[src/rtl/qgx_stim_drv_if.sv]
// qgx_stim_drv_if: beat bus between the stimulus driver and the module under test.
// The master (driver) owns valid/sz/vb/zvf; the slave (sink) owns ready.
interface qgx_stim_drv_if #(
  parameter int VB_W = 72
);
  logic            valid;
  logic            ready;
  logic            sz;
  logic [VB_W-1:0] vb;
  logic [3:0]      zvf;

  modport master (output valid, output sz, output vb, output zvf, input ready);
  modport slave  (input valid, input sz, input vb, input zvf, output ready);
endinterface

[src/rtl/qgx_stim_drv.sv]
// qgx_stim_drv: seeded xorshift64 stimulus source for qgx-style fuzz modules.
// Emits NUM_BEATS beats over a valid/ready handshake, stepping the xorshift
// state once per accepted beat, then reports the final state on o_seed_after.
// Optional macro QGX_STIM_XZ_EN: sz becomes 4-state, decoded from x[1:0]
// (00->0, 01->1, 10->z, 11->x). Without it sz is simply x[0].
module qgx_stim_drv #(
  parameter logic [63:0] SEED_A    = 64'd16013029700436987217,
  parameter logic [63:0] SEED_B    = 64'd3128299129089410139,
  parameter int          NUM_BEATS = 16,
  parameter int          VB_W      = 72
) (
  input  logic                 clk,
  input  logic                 rst_n,
  input  logic                 i_start,
  input  logic                 i_abort,
  input  logic [63:0]          i_seed_in,
  qgx_stim_drv_if.master       bus,
  output logic [15:0]          o_beat_cnt,
  output logic                 o_busy,
  output logic                 o_done,
  output logic [63:0]          o_seed_after,
  output logic [63:0]          o_seed_b_out
);

  typedef enum logic [1:0] {
    IDLE = 2'd0,
    LOAD = 2'd1,
    RUN  = 2'd2,
    DONE = 2'd3
  } state_t;

  localparam logic [15:0] LAST_BEAT = 16'(NUM_BEATS - 1);

  state_t          r_state;
  state_t          w_nextState;
  logic [63:0]     r_x;
  logic [63:0]     w_xStep;
  logic [15:0]     r_beatCnt;
  logic            r_valid;
  logic            r_sz;
  logic [VB_W-1:0] r_vb;
  logic [3:0]      r_zvf;
  logic [63:0]     r_seedAfter;
  logic            w_accept;
  logic            w_lastBeat;

  function automatic logic [63:0] xorshiftStep(input logic [63:0] v);
    logic [63:0] t;
    t = v ^ (v << 13);
    t = t ^ (t >> 7);
    t = t ^ (t << 17);
    return t;
  endfunction

  function automatic logic [VB_W-1:0] vbOf(input logic [63:0] v);
    logic [127:0] t;
    t = {v, v};
    return t[VB_W-1:0];
  endfunction

`ifdef QGX_STIM_XZ_EN
  function automatic logic szOf(input logic [63:0] v);
    logic s;
    case (v[1:0])
      2'b00:   s = 1'b0;
      2'b01:   s = 1'b1;
      2'b10:   s = 1'bz;
      default: s = 1'bx;
    endcase
    return s;
  endfunction
`else
  function automatic logic szOf(input logic [63:0] v);
    return v[0];
  endfunction
`endif

  assign w_xStep    = xorshiftStep(r_x);
  assign w_accept   = (r_state == RUN) && r_valid && bus.ready;
  assign w_lastBeat = w_accept && (r_beatCnt == LAST_BEAT);

  // State register; reset drops straight back to IDLE.
  always_ff @(posedge clk or negedge rst_n) begin
    if (!rst_n) begin
      r_state <= IDLE;
    end else begin
      r_state <= w_nextState;
    end
  end

  // Next-state logic; abort overrides every transition, including start in IDLE.
  always_comb begin
    w_nextState = r_state;
    if (i_abort) begin
      w_nextState = IDLE;
    end else begin
      case (r_state)
        IDLE:    if (i_start) w_nextState = LOAD;
        LOAD:    w_nextState = RUN;
        RUN:     if (w_lastBeat) w_nextState = DONE;
        default: w_nextState = IDLE;
      endcase
    end
  end

  // Datapath: seed load, beat presentation and stepping on each accepted beat.
  always_ff @(posedge clk or negedge rst_n) begin
    if (!rst_n) begin
      r_x         <= '0;
      r_beatCnt   <= '0;
      r_valid     <= 1'b0;
      r_sz        <= 1'b0;
      r_vb        <= '0;
      r_zvf       <= '0;
      r_seedAfter <= '0;
    end else if (i_abort) begin
      r_valid <= 1'b0;
    end else begin
      case (r_state)
        LOAD: begin
          r_x       <= (i_seed_in == 64'd0) ? SEED_A : i_seed_in;
          r_beatCnt <= '0;
          r_valid   <= 1'b0;
        end
        RUN: begin
          if (!r_valid) begin
            r_valid <= 1'b1;
            r_sz    <= szOf(r_x);
            r_vb    <= vbOf(r_x);
            r_zvf   <= r_x[63:60];
          end else if (bus.ready) begin
            r_x       <= w_xStep;
            r_beatCnt <= r_beatCnt + 16'd1;
            if (r_beatCnt == LAST_BEAT) begin
              r_valid     <= 1'b0;
              r_seedAfter <= w_xStep;
            end else begin
              r_sz  <= szOf(w_xStep);
              r_vb  <= vbOf(w_xStep);
              r_zvf <= w_xStep[63:60];
            end
          end
        end
        default: begin
          r_valid <= 1'b0;
        end
      endcase
    end
  end

  assign bus.valid    = r_valid;
  assign bus.sz       = r_sz;
  assign bus.vb       = r_vb;
  assign bus.zvf      = r_zvf;
  assign o_beat_cnt   = r_beatCnt;
  assign o_busy       = (r_state != IDLE);
  assign o_done       = (r_state == DONE);
  assign o_seed_after = r_seedAfter;
  assign o_seed_b_out = SEED_B;

endmodule

[src/flat_wrapper.sv]
// flat-port wrapper written by rule: the top's interface ports become plain ports
module qgx_stim_drv_flat 
#(
  parameter logic [63:0] SEED_A    = 64'd16013029700436987217,
  parameter logic [63:0] SEED_B    = 64'd3128299129089410139,
  parameter int          NUM_BEATS = 16,
  parameter int          VB_W      = 72
)
  (clk, rst_n, i_start, i_abort, i_seed_in, o_beat_cnt, o_busy, o_done, o_seed_after, o_seed_b_out, bus_valid, bus_sz, bus_vb, bus_zvf, bus_ready);
  qgx_stim_drv_if #(.VB_W(VB_W)) bus_i ();
  input  logic clk;
  input  logic rst_n;
  input  logic i_start;
  input  logic i_abort;
  input  logic [63:0] i_seed_in;
  output logic [15:0] o_beat_cnt;
  output logic o_busy;
  output logic o_done;
  output logic [63:0] o_seed_after;
  output logic [63:0] o_seed_b_out;
  output wire logic [$bits(bus_i.valid)-1:0] bus_valid;
  output wire logic [$bits(bus_i.sz)-1:0] bus_sz;
  output wire logic [$bits(bus_i.vb)-1:0] bus_vb;
  output wire logic [$bits(bus_i.zvf)-1:0] bus_zvf;
  input wire logic [$bits(bus_i.ready)-1:0] bus_ready;
  assign bus_valid = bus_i.valid;
  assign bus_sz = bus_i.sz;
  assign bus_vb = bus_i.vb;
  assign bus_zvf = bus_i.zvf;
  assign bus_i.ready = bus_ready;
  qgx_stim_drv #(.SEED_A(SEED_A), .SEED_B(SEED_B), .NUM_BEATS(NUM_BEATS), .VB_W(VB_W)) u_core (.clk(clk), .rst_n(rst_n), .i_start(i_start), .i_abort(i_abort), .i_seed_in(i_seed_in), .bus(bus_i), .o_beat_cnt(o_beat_cnt), .o_busy(o_busy), .o_done(o_done), .o_seed_after(o_seed_after), .o_seed_b_out(o_seed_b_out));
endmodule
[config.mk]
export PLATFORM = asap7
export DESIGN_NAME = qgx_stim_drv_flat
export DESIGN_NICKNAME = d
export VERILOG_FILES = /design/src/rtl/qgx_stim_drv_if.sv /design/src/rtl/qgx_stim_drv.sv /design/src/flat_wrapper.sv
export SDC_FILE = /design/constraint.sdc
export NUM_CORES = 1
export LEC_CHECK = 0
export CAP_MARGIN = 20
export CORE_MARGIN = 1.5
export CORE_UTILIZATION = 61
export CORNER = TC
export CTS_CLUSTER_DIAMETER = 5
export DETAILED_ROUTE_END_ITERATION = 6
export DONT_BUFFER_PORTS = 1
export PLACE_DENSITY_LB_ADDON = 0.08
export SYNTH_ARGS = -nofsm -noshare
export SYNTH_HDL_FRONTEND = slang
export SYNTH_SLANG_ARGS = --single-unit
[constraint.sdc]
# times in ps, capacitances in fF
create_clock -name clk -period 730 [get_ports clk]
set_input_delay 109.5 -clock clk [delete_from_list [all_inputs] [get_ports clk]]
set_output_delay 109.5 -clock clk [all_outputs]
set_load 5 [all_outputs]
==> impl_metrics.py, run 1 <==
metrics = {
    "status": {
        "status": "complete, no violations",
    },
    "route": {
        "wire_per_inst_um": 2.96,
        "dr.first_iter.drc_count": 487,
        "route.m3.wl_um": 2190,
        "drc": 0,
        "wl_m2_um": 1610,
        "avgViaCountPerCell": 7.97,
        "ant_nets": 0,
        "vias": 13300,
        "first_pass_iters": 7,
        "wl_m4_um": 813,
        "finalWirelength_um": 4930,
    },
    "clock_network": {
        "clk_latency_ps": 96,
        "cts_root_buffer": "BUFx4",
        "clockBufferDepth": 3,
        "cts_tree": "done",
        "htreeDepth": 2,
        "clock_sink_count": 211,
        "path_clk_slew_ps": 15,
        "cts.repair.resized": 0,
        "cts_buffers": 36,
    },
    "logic_synthesis": {
        "syn_inst": 1343,
        "syn-cell-area_um2": 191,
        "synth-main-ff-cell": "DFFASRHQNx1",
        "ys_types": 37,
        "synth_top_area_share_pct": 41.8,
        "synth_warnings": 1,
        "async_reset_ff_share_pct": 100,
        "synth_top_area_cell": "DFFASRHQNx1",
        "synth_seq_cells": 211,
        "synth_common_cells": "INVx1, DFFASRHQNx1, XNOR2x2",
        "ys_seq_area_share_pct": 41.8,
        "synth_area_leaders": "DFFASRHQNx1, XNOR2x2, OA21x2, AO21x1, AO222x2",
        "syn_area_per_cell_um2": 0.143,
        "synth_most_common_cell": "INVx1",
    },
    "cells_and_area": {
        "area_growth_pct": 7.64,
        "final_util_pct": 66.5,
        "fin_nets": 1579,
        "diodes": 0,
        "fillers": 1668,
        "drive_gt1_share_pct": 31.7,
    },
    "setup_path": {
        "cp.required_ps": 804,
        "critPathMaxFanout": 88,
        "r2r_end": "u_core.bus.vb[59]$_DFFE_PN0P_",
        "r2r_cells": 7,
        "cp-end-kind": "flip-flop",
        "worstSetupPathType": "flip-flop to flip-flop",
        "crit_path_start_kind": "flip-flop",
        "rrSetupSlack_ps": 194,
        "crit-reg2reg-launch": "u_core.bus.valid$_DFF_PN0_",
        "crit_arrival_ps": 610,
    },
    "floorplan": {
        "dieHeight_um": 20.7,
        "core-area_um2": 310,
        "ios": 293,
        "num_rows": 65,
        "start_util_pct": 61.8,
        "die_x_um": 20.7,
        "die_area_um2": 429,
    },
    "timing": {
        "max_freq_mhz": 1860,
        "clock_skew_ps": 8.09,
        "hold_viol": 0,
        "fin_crit_sh_pct": 73.5,
        "final-setup-viol-count": 0,
        "fin_crit_ps": 536,
        "maxSlewViolCount": 0,
        "fin_setup_tns_ps": 0,
        "rsz0062_at_grt": "no",
        "worst_pin_slew_ps": 262,
        "slew_headroom_pct": 18.0,
    },
    "power": {
        "cellLeakagePower_nw": 136,
        "ir_drop_v": 0.00386,
        "power_density_nw_per_um2": 10100,
    },
    "global_route": {
        "grt_overflow": 0,
        "grt_usage_pct": 13.2,
        "grt_pass1_wl_um": 7050,
        "grt_pass1_vias": 11400,
        "grt_max_degree": 189,
    },
    "job": {
        "maxCapViolations": 0,
    },
    "placement": {
        "io_buffers": 0,
        "dpl.hpwl_um": 3570,
        "place_congestion": 0.603,
    },
    "worst_hold_path": {
        "hp-class": "input pin to asynchronous set/reset pin",
    },
}
==> routing by layer <==
| metal | vias up | global-route usage (%) | share of wire [%] |
|---|---|---|---|
| M2 | 7287 | 29.7 | 33 |
| M4 | 275 | 6.81 | 16 |
| M5 | 2 | 4.83 | 6.3 |
| M3 | 1271 | 24.1 | 45 |
| M6 | 2 | 0 | 0 |
| M1 | 4430 | - | - |
| M7 | - | 0 | 0 |
==> sequential cells by signal, summed over array words and instances (netlist names) <==
register,count
u_core.o_beat_cnt,16
u_core.o_seed_after,64
u_core.bus.valid,1
u_core.bus.zvf,3
u_core.r_x,64
u_core.r_state,2
u_core.bus.vb,61
==> critical path, stage by stage (launching register included) <==
cell,delay (ps)
DFFASRHQNx1,62
BUFx6f,57
NOR2x1,31
OR4x1,42
AO21x2,96
BUFx10,67
NAND2x1,44
OA21x2,28
==> kinds of logic (layout without fill, tap and decap cells) <==
kind of cell | Yosys count | count (layout) | synth area share [%]
buffers and inverters | 384 | 302 | 11.7
AOI/OAI and AO/OA | 364 | 364 | 21.6
DFF | 211 | 211 | 41.8
and+or+nand+nor | 198 | 198 | 9.43
xor gates and xnor gates | 184 | 184 | 15.4
other | 2 | 275 | 0.0457
==> cell usage in the layout, fill, tap and decap left out, types with 6 or more instances in the layout <==
cell and n:
NOR2x1 22, AOI21x1 6, OA21x2 125, INVx1 222, NAND2x1 81, XNOR2x2 144, AND3x1 19, OA211x2 19
XOR2x2 39, TIEHIx1 245, BUFx8 34, AND2x2 12, OR4x1 21, OR3x1 22, AND4x1 6, BUFx3 7
TIELOx1 30, DFFASRHQNx1 211, AO222x2 58, BUFx2 11, AOI211x1 18, AO21x1 125
==> worst max path at each step <==
stage | start | to | cells past startpoint | slack, ps
floorplan | i_seed_in[14] | u_core.r_x[0]$_DFFE_PN0P_ | 6 | 413
global placement | u_core.bus.valid$_DFF_PN0_ | u_core.bus.zvf[0]$_DFFE_PN0P_ | 7 | 248
detailed placement | u_core.bus.valid$_DFF_PN0_ | u_core.bus.vb[66]$_DFFE_PN0P_ | 7 | 249
CTS | u_core.bus.valid$_DFF_PN0_ | u_core.bus.vb[66]$_DFFE_PN0P_ | 7 | 241
global route | u_core.bus.valid$_DFF_PN0_ | u_core.bus.zvf[1]$_DFFE_PN0P_ | 7 | 215
finish | u_core.bus.valid$_DFF_PN0_ | u_core.bus.vb[59]$_DFFE_PN0P_ | 7 | 194
==> timing repair <==
item	CTS	global route
hold buffers	1	5
endpoints found under the hold margin	24	33
setup buffers	0	0
==> final cells by class <==
| type | count | area, µm² | share of cell area, % |
|---|---|---|---|
| clock buffer | 48 | 7.64 | 3.71 |
| clock inverter | 14 | 1.95 | 0.948 |
| inverter | 224 | 9.83 | 4.77 |
| multi-input combinational | 746 | 89.1 | 43.2 |
| sequential | 211 | 80.0 | 38.8 |
| tap | 130 | 3.79 | 1.84 |
| tie | 275 | 12.0 | 5.84 |
| timing repair buffer | 16 | 1.84 | 0.891 |
==> power breakdown <==
group	switching [mW]	total (mW)	leakage, nW	internal (mW)
clock	0.152	0.361	11.9	0.209
sequential	0.0988	0.493	34.2	0.394
combinational	0.645	1.23	89.6	0.581
==> metrics by stage <==
stage	setup slack [ps]	total power, mW	hold slack, ps	instances	instance area [µm²]
floorplan	413	1.53	56.1	1616	203
global placement	248	1.70	57.9	1595	196
detailed placement	249	1.70	58.2	1595	196
CTS	241	2.06	2.28	1658	205
global route	215	2.13	6.24	1664	206
finish	194	2.08	13.2	1664	206
Note: power is estimated with default switching activity, not from simulation.
==> run 2: changes to the inputs <==
ABC_AREA = 1   (was unset)
CORE_UTILIZATION = 58   (was 61)
clock period = 460 ps   (was 730 ps; I/O delays follow)
==> run 2 against run 1 <==
Net effect:
- non-clock buffer count is 123 higher
- worst hold slack worse by 7.8 ps
- synthesized cell count is 12% higher
==> impl_metrics.py, run 2 <==
metrics = {
    "status": {
        "status": "complete, no violations",
    },
    "logic_synthesis": {
        "syn-cell-area_um2": 207,
        "synth_seq_cells": 211,
        "async_reset_ff_share_pct": 100,
        "synth_top_area_cell": "DFFASRHQNx1",
        "ys_types": 33,
        "synth_common_cells": "INVx1, DFFASRHQNx1, OAI21x1",
        "syn_area_per_cell_um2": 0.138,
        "syn_inst": 1502,
        "synth-main-ff-cell": "DFFASRHQNx1",
        "synth_most_common_cell": "INVx1",
        "synth_area_leaders": "DFFASRHQNx1, XOR2x2, OAI21x1, NAND2x1, NOR2x1",
        "synth_top_area_share_pct": 38.6,
        "synth_warnings": 1,
        "ys_seq_area_share_pct": 38.6,
    },
    "global_route": {
        "grt_overflow": 0,
        "grt_most_used_layer": "M2",
        "grt_max_degree": 212,
        "grt_pass1_vias": 12700,
        "grt_pass1_wl_um": 7770,
        "grt_usage_pct": 13.1,
        "globalRoutem4Util_pct": 5.88,
        "m3_usage_pct": 23.5,
        "use_m2_pct": 31.3,
    },
    "route": {
        "wl_m2_um": 1910,
        "wl_m4_um": 841,
        "wire_per_inst_um": 2.73,
        "first_pass_iters": 4,
        "vias": 14400,
        "route.m3.wl_um": 2310,
        "avgViaCountPerCell": 7.36,
        "drc": 0,
        "ant_nets": 0,
        "dr.first_iter.drc_count": 251,
        "finalWirelength_um": 5350,
    },
    "placement": {
        "dpl.hpwl_um": 3980,
        "place_congestion": 0.596,
        "place_ws_ps": 89.9,
        "io_buffers": 0,
    },
    "cells_and_area": {
        "final_util_pct": 66.3,
        "area_growth_pct": 12.4,
        "mostFrequentLayoutCells": "TIEHIx1, INVx1, DFFASRHQNx1",
        "fillers": 1954,
        "seqCellArea_um2": 80.0,
        "final_common_cell": "TIEHIx1",
        "multi_input_area_um2": 104,
        "fin_nets": 1863,
        "drive_gt1_share_pct": 21.4,
        "diodes": 0,
    },
    "setup_path": {
        "rrSetupSlack_ps": 69,
        "worstSetupPathType": "flip-flop to flip-flop",
        "critPathMaxFanout": 50,
        "crit_path_start_kind": "flip-flop",
        "cpMostUsedCell": "AOI21x1",
        "max_stage_delay_ps": 76,
        "cp-end-kind": "flip-flop",
        "crit_chain": "INVx2 -> NAND2x2 -> NOR2x2 -> INVx3 -> AO21x1 -> AOI21x1 -> BUFx6f -> NOR2x1 -> AOI21x1",
        "cp.required_ps": 536,
        "crit_arrival_ps": 467,
        "crit_path_top_delay_cell": "DFFASRHQNx1",
    },
    "power": {
        "power.switching_mw": 1.58,
        "p_comb_share_pct": 60.3,
        "ir_drop_v": 0.00579,
        "swShare_pct": 47.3,
        "cellLeakagePower_nw": 151,
        "power_density_nw_per_um2": 14300,
        "pwr-share-clk_pct": 18.1,
        "p_int_mw": 1.76,
        "seqPwrFrac_pct": 21.6,
    },
    "timing": {
        "slew_headroom_pct": 13.5,
        "fin_crit_sh_pct": 85.0,
        "final-setup-viol-count": 0,
        "maxSlewViolCount": 0,
        "rsz0062_at_grt": "no",
        "max_freq_mhz": 2560,
        "fin_crit_ps": 391,
        "worst_pin_slew_ps": 277,
        "hold_viol": 0,
        "clock_skew_ps": 7.56,
        "fin_setup_tns_ps": 0,
        "final.setup.worst_slack_ps": 69.2,
    },
    "clock_network": {
        "clockBufferDepth": 3,
        "cts_tree": "done",
        "cts_buffers": 36,
        "clk_latency_ps": 98,
        "clock_sink_count": 211,
        "path_clk_slew_ps": 15,
        "htreeDepth": 2,
        "cts_root_buffer": "BUFx4",
    },
    "floorplan": {
        "die_x_um": 21.9,
        "dieHeight_um": 21.9,
        "start_util_pct": 59.0,
        "ios": 293,
        "num_rows": 69,
        "die_area_um2": 479,
        "core-area_um2": 351,
    },
    "worst_hold_path": {
        "hp-class": "input pin to flip-flop",
    },
    "job": {
        "maxCapViolations": 0,
    },
}
run 2: cell types whose count changed in the layout (fill, tap and decap cells not counted), sizes merged, moves of 25 or more:
cell	previous run	this run
OAI21	3	145
XNOR2	145	16
BUF	64	187
OA21	125	3
NOR2	22	133
XOR2	39	139
NAND3	0	68
AO222	58	0
AOI21	6	58
NAND2	82	133
AO21	127	89
INV	235	260
run 2: worst max-delay path: cells and delay by family (launching register included):
| kind | cells | cell delay [ps] |
|---|---|---|
| buf+inv | 3 | 104 |
| compound gates | 3 | 81 |
| flops | 1 | 76 |
| simple gates | 3 | 68 |
run 2: power by group through the flow:
stage               sequential [mW]  combinational [mW]  clock (mW)
CTS                           0.721                1.99       0.606
floorplan                     0.700                1.73           0
global placement              0.728                1.94           0
finish                        0.722                2.01       0.604
detailed placement            0.728                1.95           0
global route                  0.729                2.07       0.627
run 2: what timing repair did:
action	in CTS	in global routing
hold buffers	105	10
hold endpoints to repair	277	74
setup buffers	0	0
setup endpoints to repair	0	0
run 2: cell type report:
| cell class | instances | area share (%) |
|---|---|---|
| multi-input combinational | 886 | 44.7 |
| clock inverter | 17 | 0.845 |
| tie | 275 | 5.17 |
| tap | 138 | 1.73 |
| clock buffer | 48 | 3.46 |
| timing repair buffer | 139 | 5.07 |
| inverter | 245 | 4.66 |
| sequential | 211 | 34.4 |
run 2: through the flow:
step           hold slack (ps)  std cells  cell area (µm²)  power, mW
4_1_cts                  0.917       1947              231       3.31
6_report                  5.41       1959              233       3.34
5_1_grt                 -0.250       1959              233       3.42
3_3_place_gp              59.0       1777              213       2.66
2_1_floorplan             47.8       1775              219       2.43
3_5_place_dp              57.7       1777              213       2.67
run 2: logic make-up after synthesis:
group                     synth area share (%)
xor gates and xnor gates                  12.0
AOI/OAI and AO/OA                         19.9
other                                   0.0422
buffers and inverters                     11.1
and+or+nand+nor                           18.4
DFF                                       38.6
run 2: path summary, 6_finish.rpt:
check	start	endpoint	cells past startpoint
setup / recovery	u_core.r_state[1]$_DFFE_PN0P_	u_core.bus.vb[48]$_DFFE_PN0P_	9
hold / removal	i_seed_in[59]	u_core.r_x[59]$_DFFE_PN0P_	4
setup reg to reg	u_core.r_state[1]$_DFFE_PN0P_	u_core.bus.vb[48]$_DFFE_PN0P_	9
hold reg to reg	u_core.o_beat_cnt[13]$_DFFE_PN0P_	u_core.o_beat_cnt[13]$_DFFE_PN0P_	1
max in group asynchronous	rst_n	u_core.o_seed_after[35]$_DFFE_PN0P_	4
min in group asynchronous	rst_n	u_core.o_seed_after[9]$_DFFE_PN0P_	3
run 2: metal layers:
layer	vias to the layer above	part of all wire, %
M6	0	0
M2	7922	36
M3	1277	43
M7	-	0
M4	238	16
M5	0	5.4
M1	4982	-
==> run 3: changes to the inputs <==
CORE_UTILIZATION = 61   (was 58)
clock period = 380 ps   (was 460 ps; I/O delays follow)
==> run 3 against run 2 <==
Net effect:
- clock skew fell by 0.39 ps
- cell area rose by 1.6%
- sequential share of layout area fell by 0.53 points
- total power rose by 21%
- clock-buffer cell count rose by 2
- critical path depth rose by 1
- maximum frequency rose by 13%
- critical path type unchanged
- largest cell class unchanged
==> impl_metrics.py, run 3 (same netlist as run 2, synthesis figures left out) <==
metrics = {
    "setup_path": {
        "cp-end-kind": "flip-flop",
        "crit_path_start_kind": "flip-flop",
        "max_stage_delay_ps": 75,
        "r2r_end": "u_core.bus.vb[40]$_DFFE_PN0P_",
        "crit_chain": "INVx2 -> NAND2x2 -> NOR2x2 -> INVx3 -> AO21x1 -> INVx1 -> OAI21x1 -> BUFx6f -> NAND2x1 -> OAI21x1",
        "critPathMaxFanout": 38,
        "r2r_cells": 10,
        "crit_path_top_delay_cell": "DFFASRHQNx1",
        "cpMostUsedCell": "OAI21x1",
        "crit_family": "buffers and inverters",
        "crit_arrival_ps": 430,
        "worstSetupPathType": "flip-flop to flip-flop",
        "crit-reg2reg-launch": "u_core.r_state[1]$_DFFE_PN0P_",
        "rrSetupSlack_ps": 33,
        "cp.required_ps": 464,
        "path_buf_inv": 4,
    },
    "timing": {
        "fin_setup_tns_ps": 0,
        "final.setup.worst_slack_ps": 33.3,
        "whs_ps": 4.59,
        "hold_viol": 0,
        "slew_headroom_pct": 18.5,
        "final-setup-viol-count": 0,
        "clock_skew_ps": 7.17,
        "maxSlewViolCount": 0,
        "fin_crit_ps": 347,
        "worst_pin_slew_ps": 261,
        "fin_crit_sh_pct": 91.2,
        "rsz0062_at_grt": "no",
        "max_freq_mhz": 2880,
    },
    "job": {
        "maxCapViolations": 0,
    },
    "clock_network": {
        "clock_sink_count": 211,
        "cts_root_buffer": "BUFx4",
        "htreeDepth": 2,
        "cts_tree": "done",
        "clockBufferDepth": 3,
        "path_clk_slew_ps": 13,
        "cts_buffers": 35,
        "clk_latency_ps": 94,
    },
    "floorplan": {
        "num_rows": 67,
        "start_util_pct": 62.4,
        "die_x_um": 21.4,
        "core-area_um2": 332,
        "ios": 293,
        "dieHeight_um": 21.4,
        "die_area_um2": 459,
    },
    "route": {
        "drc": 0,
        "route.m3.wl_um": 2410,
        "vias": 14600,
        "dr.first_iter.drc_count": 405,
        "first_pass_iters": 4,
        "avgViaCountPerCell": 7.34,
        "finalWirelength_um": 5370,
        "ant_nets": 0,
        "wire_per_inst_um": 2.69,
        "wl_m4_um": 887,
        "wl_m2_um": 1820,
    },
    "placement": {
        "dpl.hpwl_um": 3960,
        "dpl_cell_area_um2": 215,
        "io_buffers": 0,
        "place_ws_ps": 46.5,
        "place_congestion": 0.617,
    },
    "cells_and_area": {
        "diodes": 0,
        "multi_input_area_um2": 104,
        "fillers": 1721,
        "fin_nets": 1906,
        "drive_gt1_share_pct": 23.1,
        "area_growth_pct": 14.2,
        "final_cell_area_um2": 236,
        "final_common_cell": "TIEHIx1",
        "seqCellArea_um2": 80.0,
        "mostFrequentLayoutCells": "TIEHIx1, INVx1, DFFASRHQNx1",
    },
    "global_route": {
        "grt_overflow": 0,
        "grt_usage_pct": 13.6,
        "grt_pass1_vias": 12800,
        "grt_pass1_wl_um": 7710,
        "grt_max_degree": 212,
    },
    "worst_hold_path": {
        "hp-class": "input pin to flip-flop",
        "min_from": "i_seed_in[0]",
        "hold_depth": 4,
        "whs_endpoint": "u_core.r_x[0]$_DFFE_PN0P_",
    },
    "power": {
        "power_density_nw_per_um2": 17200,
        "cellLeakagePower_nw": 158,
        "ir_drop_v": 0.00679,
    },
    "status": {
        "status": "complete, no violations",
    },
}
==> run 3: metrics by stage <==
step	utilization [%]	total power, mW	cells
floorplan	-	2.94	1775
global placement	64.7	3.25	1786
detailed placement	64.7	3.25	1786
CTS	70.5	4.02	1979
global route	71.2	4.16	1994
finish	71.2	4.06	1994
==> run 3: how the worst max path moves through the flow <==
| stage | start | to | slack (ps) | depth (start not counted) |
|---|---|---|---|---|
| floorplan | u_core.r_state[0]$_DFFE_PN0P_ | u_core.r_x[22]$_DFFE_PN0P_ | 90 | 8 |
| global placement | u_core.r_state[0]$_DFFE_PN0P_ | u_core.o_beat_cnt[12]$_DFFE_PN0P_ | 53 | 10 |
| detailed placement | u_core.o_beat_cnt[1]$_DFFE_PN0P_ | u_core.o_seed_after[58]$_DFFE_PN0P_ | 47 | 8 |
| CTS | u_core.r_state[0]$_DFFE_PN0P_ | u_core.r_x[40]$_DFFE_PN0P_ | 42 | 9 |
| global route | u_core.r_state[1]$_DFFE_PN0P_ | u_core.bus.vb[42]$_DFFE_PN0P_ | 22 | 10 |
| finish | u_core.r_state[1]$_DFFE_PN0P_ | u_core.bus.vb[40]$_DFFE_PN0P_ | 33 | 10 |
==> run 3: area by class of cell <==
type,count,share of cell area (%)
tie cells,275,5.09
repair buffers,183,6.83
flip-flops and latches,211,33.8
multi-input cells,886,44.0
clock inverters,10,0.567
well taps,134,1.65
clock buffers,50,3.43
inverters,245,4.59
==> run 3: worst min-delay path, stage by stage <==
cell,delay (ps)
BUFx2,16
AO21x1,19
AOI21x1,10
OAI21x1,9
==> run 3: what timing repair did <==
item / CTS / global route
setup buffers: 0 / 0
hold buffers: 133 / 12
endpoints found under the hold margin: 277 / 61
setup endpoints to repair: 0 / 0
==> run 3: layer usage <==
metal  up-vias  track usage (%)  share of wire (%)
M1        5064                -                  -
M2        7972             32.3                 34
M3        1341             25.5                 45
M4         258             5.72                 17
M5           4             3.49                4.5
M6           2           0.0811              0.056
M7           -           0.0860              0.056
==> run 3: report_power, final <==
part           switching, mW  internal [mW]
logic                   1.47           1.01
registers              0.160          0.714
clock network          0.278          0.420
total                   1.91           2.15
